===== src/rtl/prog_timer_pkg.sv =====
// Shared types and constants for the prog_timer interval timer.
package prog_timer_pkg;

  localparam int DEF_WIDTH = 16;
  localparam int DEF_PRE_W = 4;
  // The prescale-select bit sits this many positions below the bus width.
  localparam int PRESCALE_SEL_OFS = 1;

  typedef enum logic [1:0] {
    S_IDLE = 2'd0,
    S_LOAD = 2'd1,
    S_RUN  = 2'd2,
    S_HOLD = 2'd3
  } state_t;

  function automatic int prescale_sel(input int width);
    return width - PRESCALE_SEL_OFS;
  endfunction

endpackage


===== src/rtl/timer_cnt_bit.sv =====
// One bit of the loadable down-counter: load beats clear, clear beats the borrow toggle.
module timer_cnt_bit (
  input  logic clk,
  input  logic rst,
  input  logic load,
  input  logic data,
  input  logic bin,
  input  logic clear,
  output logic q,
  output logic qb,
  output logic bout
);

  always_ff @(posedge clk or posedge rst) begin
    if (rst)        q <= 1'b0;
    else if (load)  q <= data;
    else if (clear) q <= 1'b0;
    else if (bin)   q <= ~q;
  end

  assign qb   = ~q;
  assign bout = bin & ~q;

endmodule


===== src/rtl/prog_timer.sv =====
// Programmable down-count interval timer with reload register, run control and sticky IRQ.
// Optional tick prescaler is built when TIMER_PRESCALE_EN is defined.
//
// state  | meaning
// S_IDLE | stopped, Q holds, waiting for START
// S_LOAD | single cycle, Q <= RELOAD
// S_RUN  | counting effective ticks
// S_HOLD | frozen by STOP, START resumes without reload
module prog_timer
  import prog_timer_pkg::*;
#(
  parameter int WIDTH = DEF_WIDTH,
  parameter int PRE_W = DEF_PRE_W
) (
  input  logic             CLK,
  input  logic             RESET,
  input  logic [WIDTH-1:0] DIN,
  input  logic             WRL,
  input  logic             START,
  input  logic             STOP,
  input  logic             MODE,
  input  logic             TICK,
  input  logic             ACK,
  output logic [WIDTH-1:0] Q,
  output logic             TC,
  output logic             RUN,
  output logic             IRQ
);

  if (WIDTH < 2 || WIDTH > 32 || PRE_W < 1 || PRE_W >= WIDTH) begin : g_param_check
    $error("prog_timer: unsupported WIDTH/PRE_W combination");
  end

  state_t           state, state_nxt;
  logic [WIDTH-1:0] reload, load_data, qb_unused;
  logic [WIDTH:0]   borrow;
  logic             eff_tick, run_tick, hit, wr_reload, cnt_load, cnt_clear;

`ifdef TIMER_PRESCALE_EN
  localparam int SEL = prescale_sel(WIDTH);
  logic [PRE_W-1:0] pre_val, pre_cnt;
  logic             wr_pre;

  assign wr_pre    = ~WRL & DIN[SEL];
  assign wr_reload = ~WRL & ~DIN[SEL];
  assign eff_tick  = TICK & (pre_cnt == '0);

  always_ff @(posedge CLK or posedge RESET) begin
    if (RESET) begin
      pre_val <= '0;
      pre_cnt <= '0;
    end else begin
      if (wr_pre) pre_val <= DIN[PRE_W-1:0];
      if (state == S_LOAD)
        pre_cnt <= pre_val;
      else if (state == S_RUN && !STOP && TICK)
        pre_cnt <= eff_tick ? pre_val : pre_cnt - 1'b1;
    end
  end
`else
  assign wr_reload = ~WRL;
  assign eff_tick  = TICK;
`endif

  always_ff @(posedge CLK or posedge RESET) begin
    if (RESET)          reload <= '0;
    else if (wr_reload) reload <= DIN;
  end

  // A write landing on a load edge goes straight into the counter.
  assign load_data = wr_reload ? DIN : reload;
  assign run_tick  = (state == S_RUN) & ~STOP & eff_tick;
  assign borrow[0] = run_tick;
  // Borrow out of the top bit means a tick found Q == 0.
  assign hit       = borrow[WIDTH];
  assign cnt_load  = (state == S_LOAD) | (hit & MODE);
  assign cnt_clear = hit & ~MODE;

  for (genvar i = 0; i < WIDTH; i++) begin : g_bit
    timer_cnt_bit u_bit (
      .clk   (CLK),
      .rst   (RESET),
      .load  (cnt_load),
      .data  (load_data[i]),
      .bin   (borrow[i]),
      .clear (cnt_clear),
      .q     (Q[i]),
      .qb    (qb_unused[i]),
      .bout  (borrow[i+1])
    );
  end

  always_ff @(posedge CLK or posedge RESET) begin
    if (RESET) begin
      state <= S_IDLE;
      TC    <= 1'b0;
      IRQ   <= 1'b0;
    end else begin
      state <= state_nxt;
      TC    <= hit;
      IRQ   <= hit | (IRQ & ~ACK);
    end
  end

  always_comb begin
    state_nxt = state;
    unique case (state)
      S_IDLE: if (START && !STOP) state_nxt = S_LOAD;
      S_LOAD: state_nxt = STOP ? S_HOLD : S_RUN;
      S_RUN: begin
        if (STOP)               state_nxt = S_HOLD;
        else if (hit && !MODE)  state_nxt = S_IDLE;
      end
      S_HOLD: if (START && !STOP) state_nxt = S_RUN;
      default: state_nxt = S_IDLE;
    endcase
  end

  assign RUN = (state == S_LOAD) || (state == S_RUN);

endmodule


===== config.mk =====
export PLATFORM = ihp-sg13g2
export DESIGN_NAME = prog_timer
export DESIGN_NICKNAME = d
export VERILOG_FILES = /design/src/rtl/prog_timer_pkg.sv /design/src/rtl/timer_cnt_bit.sv /design/src/rtl/prog_timer.sv
export SDC_FILE = /design/constraint.sdc
export NUM_CORES = 1
export LEC_CHECK = 0
export ABC_AREA = 1
export BUFFER_PORTS_ARGS = -buffer_cell sg13g2_buf_2
export CORE_AREA = 20 20 97 100
export CTS_CLUSTER_SIZE = 7
export DETAILED_ROUTE_END_ITERATION = 8
export DIE_AREA = 0 0 117 120
export PLACE_DENSITY_LB_ADDON = 0.1
export SLEW_MARGIN = 20
export SYNTH_ARGS = -nofsm -noshare
export SYNTH_HDL_FRONTEND = slang
export SYNTH_SLANG_ARGS = --single-unit
export TNS_END_PERCENT = 50

===== constraint.sdc =====
create_clock -name CLK -period 3.81 [get_ports CLK]
set_clock_uncertainty 0.05 [all_clocks]
set_input_delay 0.762 -clock CLK [delete_from_list [all_inputs] [get_ports CLK]]
set_output_delay 0.762 -clock CLK [all_outputs]
set_load 0.02 [all_outputs]

# Word-level counts from Yosys, hierarchy flattened
# Cells that the tools add are included.
# totals
register_bits,36
inputBits,24
output_inout_bits,19
wordCells,146
# classes
eq_ne,6
muxes,55
n_bitwise,42
n_reduce_logical,23
# ops
op,n
two-way mux 1 bit,49
nonzero test 3 bit,16
AND 1 bit,21
NOT 1 bit,19
two-way mux 16 bit,1
two-way mux 2 bit,4
case mux 2 bit (4 select lines),1
"== test 2 bit, second input constant",2
"!= test 2 bit, second input constant",2
"!= test 3 bit, second input constant",1
AND reduction 3 bit,1
"== test 2 x 1 -> 1 bit, second input constant",1
logical AND 1 bit,2
logical NOT 1 bit,2
logical NOT 2 bit,1
bitwise OR 1 bit,2
logical OR 1 bit,1

# Longest topological paths before layout
# logic_depth
word_depth,23
mapped_depth,13
ltp_nobuf,13

# Modules after synthesis
# From an unflattened synthesis, not the netlist that was laid out.
# unflattened
cells_unflattened,215
area_unflattened_um2,3369.3
# by_module_without_submodules
module,n_inst,cells_per_inst,area_each_um2,seq_area_each_um2
timer_cnt_bit,16,9,112.5,49.0
prog_timer,1,71,1569.5,979.8

# Worst setup path before layout
# No wires, ideal clock.
# synth_path
path_type,input -> register
startpoint,input STOP
endpoint,register g_bit[2].u_bit.q
setup_ns,0.128
t_arrival_ns,2.355
required_time_ns,3.632
slack_ns,1.277
cell_stages,12
n_path_buf,1
path_cell_list,nor3_2 nand4_1 nor3_2 nand4_1 nor3_2 nand4_1 nor3_2 nand3_1 nand2_2 buf_8 nand3_1 o21ai_1
# synth_between
elab_chain_len,22
word_cells_on_any_way,25
cone_classes,2 x mux; 22 x bitwise; 1 x reduce/logical
# synth_rtl
element,line,rtl
"start, declared",prog_timer.sv:20,"input logic STOP,"
NOT 1 bit *,prog_timer.sv:72,assign run_tick = (state == S_RUN) & ~STOP & eff_tick;
AND 1 bit * (2 in series),prog_timer.sv:72,
AND 1 bit * (2 in series),timer_cnt_bit.sv:22,assign bout = bin & ~q;
AND 1 bit (14 in series),timer_cnt_bit.sv:22,
"AND 1 bit, on equally long branches","prog_timer.sv:76, prog_timer.sv:77",
bitwise OR 1 bit or two-way mux 1 bit (tied branches),"prog_timer.sv:76, timer_cnt_bit.sv:17",
nonzero test 3 bit (no source line) or two-way mux 1 bit (tied branches),--,
"end signal, assigned",timer_cnt_bit.sv:16,else if (load) q <= data;
"end signal, assigned",timer_cnt_bit.sv:18,else if (bin) q <= ~q;
"end, declared",timer_cnt_bit.sv:9,"output logic q,"
# Mark *: on every way between the ends. The rest lies on a longest branch, timed or not.
# A chain may end at the register's enable or synchronous reset.

# Worst setup path in the final report
# Same ends and word-level chain as after synthesis.

==> metrics.md <==
| Metric | Value |
|---|---|
| Hold Fails Final Rpt | 0 |
| Placed Instances | 244 |
| CTS buffer count | 9 |
| Startpoint types | input pin |
| Initial Utilization | 0.582 |
| Most common cell after layout, fill and taps aside | buf_2 |
| Worst-margin pin slew | around 0.26 ns |
| Post-cts resize count | 0 |
| HP Class | flip-flop to flip-flop |
| Most frequent cells in the layout | buf_2 (42), dfrbpq_1 (36), inv_1 (34) |
| Critical Path RT | 3.85 ns |
| Synthesis Warnings | 1 |
| DIE HEIGHT | 120 um |
| Worst-case vdd ir drop | 1.84 mV |
| Initial antenna violation count | 0 |
| CTS root buf | buf_4 |
| Htree depth | 3 |
| Mapped Area | 3380 um^2 |
| # hold bufs at CTS | 0 |
| Finished Layout Cells | 257 |
| DR WL/cell | 23.4 um |
| Max Fclk | approximately 340 MHz |
| GRT Total Usage | 0.0622 |
| Syn_area_per_cell | ~16 um^2 |
| Final period utilization | 0.777 |
| Worst-Skew Late Latency | 0.22 ns |
| Endpoint class of the critical path | flip-flop |
| Distinct cells, synth | 21 |
| Die area | around 14000 um^2 |
| Final Util | 0.654 |
| Total congestion overflow | 0 |
| Max-cap check violation count | 0 |
| Setup TNS Final | 0 ns |
| Worst endpoint data arrival time | roughly 3 ns |
| Die W | 117 um |
| Tapcell Cnt | 0 |
| Post-DRT Antenna Nets | 0 |
| Net Count, Synth | around 240 |
| Normalized max-slew margin | 0.896 |
| Sequential-to-total area share from yosys stat | 0.522 |
| Cell area power density | between 300 and 400 nW/um^2 |
| First-pass GRT wire length | 9330 um |
| Pin count of the biggest net entering global routing | 9 |
| Row cnt | 20 |
| RSZ-0062 raised after global routing | false |
| Share of cells above drive strength 1 | 0.226 |
| DR DRC count | 0 |
| CP Class | input pin to flip-flop |
| Worst Slack Setup Final | roughly 0.85 ns |
| Vias in the first global route | 1516 |
| Core Area | 5810 um^2 |
| GP Congestion | 0.493 |
| Worst Path Max Fanout | 8 |
| Clk pin slew, worst setup/hold paths | about 0.040 ns |
| Status | finished clean |
| Synth Instances | between 200 and 250 |
| Final setup fails | 0 |
| Detailed Place HPWL | 4960 um |
| Post-place setup slack | 0.643 ns |
| Detailed-route via count | 1479 |
| Initial drt markers | 40 |
| ANT cells | 0 |
| Flops & latches, synth | 36 |
| Max-fanout violation count | 0 |
| Final period demand of the worst path | around 3.0 ns |
| # Post-CTS Setup Buffers | 0 |
| Final nets | 279 |
| Via density | 5.75 |
| Final slew viol count | 0 |
| CTS tree | done |
| Clock sinks | 36 |
| Buffers added on ports | 42 |
| Clock Tree Buf Depth | 2 |
| Pre-Repair DR Iteration Count | 5 |
| WL final | 6020 um |
| Area delta synth->final | 12.4% |
| I/O pin cnt | 43 |
| Leakage | 0.143 uW |
-- through the flow --
stage               total power, uW  area (um^2)  hold WS (ns)
detailed placement             1060         3650         0.236
floorplan                       979         3380         0.233
finish                         1230         3800         0.244
CTS                            1240         3800         0.247
global route                   1300         3800         0.273
global placement               1050         3650         0.248
-- power breakdown --
part           total [uW]  switching [uW]  internal (uW)
logic                 365             222            143
registers             692            49.4            643
clock network         172            82.6           89.5
-- worst max-delay path, stage by stage --
cell and delay, ns:
buf_2 0.06, nor3_2 0.12, nand4_1 0.25, nor3_2 0.15
nand4_1 0.26, nor3_2 0.16, nand4_1 0.18, nor3_2 0.17
nand3_1 0.26, nand2_2 0.12, buf_1 0.18, buf_1 0.18
nand3_1 0.10, o21ai_1 0.05
-- cells in the mapped netlist --
cell	number	area, um^2
nand4_1	5	54.4
dfrbpq_1	36	1760
nand2_1	21	152
a21o_1	1	12.7
nand2_2	1	10.9
o21ai_1	16	145
inv_2	1	7.26
nor2_1	15	109
buf_1	18	131
xnor2_1	5	72.6
buf_8	3	70.8
inv_1	30	163
nand3_1	20	181
and2_1	3	27.2
nor3_2	4	65.3
inv_4	1	10.9
xor2_1	2	29.0
nand2b_1	6	54.4
a21oi_1	7	63.5
nor2b_1	4	36.3
mux2_1	12	218
-- per-layer routing --
layer / up-vias / global-route usage / wire [um]
Metal1: 778 / - / -
Metal2: 653 / 0.166 / 3330
Metal3: 48 / 0.0923 / 2460
Metal4: 0 / 0.00139 / 228
Metal5: - / 0 / 0
-- final timing paths --
| path | slack [ns] | endpoint | depth (start not counted) | from |
|---|---|---|---|---|
| max | 0.85 | g_bit[2].u_bit.q$_DFFE_PP0P_ | 14 | STOP |
| min | 0.24 | IRQ$_DFF_PP0_ | 2 | IRQ$_DFF_PP0_ |
| max reg2reg | 1.20 | g_bit[2].u_bit.q$_DFFE_PP0P_ | 14 | state[1]$_DFFE_PP0P_ |
| min reg2reg | 0.24 | IRQ$_DFF_PP0_ | 2 | IRQ$_DFF_PP0_ |
| max in group asynchronous | 2.37 | g_bit[6].u_bit.q$_DFFE_PP0P_ | 4 | RESET |
| min in group asynchronous | 0.81 | state[1]$_DFFE_PP0P_ | 2 | RESET |
-- area by class of cell --
class                           count  area, um^2
Clock buffer                        9         131
Multi-Input combinational cell    122        1230
Timing Repair Buffer               54         468
Sequential cell                    36        1760
Clock inverter                      4        21.8
Inverter                           32         181
Fill cell                         316        2010
-- cells by family (layout without fill, tap and decap cells) --
logic type,Yosys count,after routing,share of synthesized area
flops,36,36,0.522
mux,12,12,0.0644
buf+inv,53,99,0.113
simple gates,79,79,0.205
xor+xnor,7,7,0.0301
compound gates,24,24,0.0655
-- registers in the layout, summed over array words and instances, names as in the netlist --
signal and cells:
IRQ 1, reload 16, state 2, g_bit.u_bit.q 16, TC 1
No activity file was read; power rests on OpenSTA's default activity.
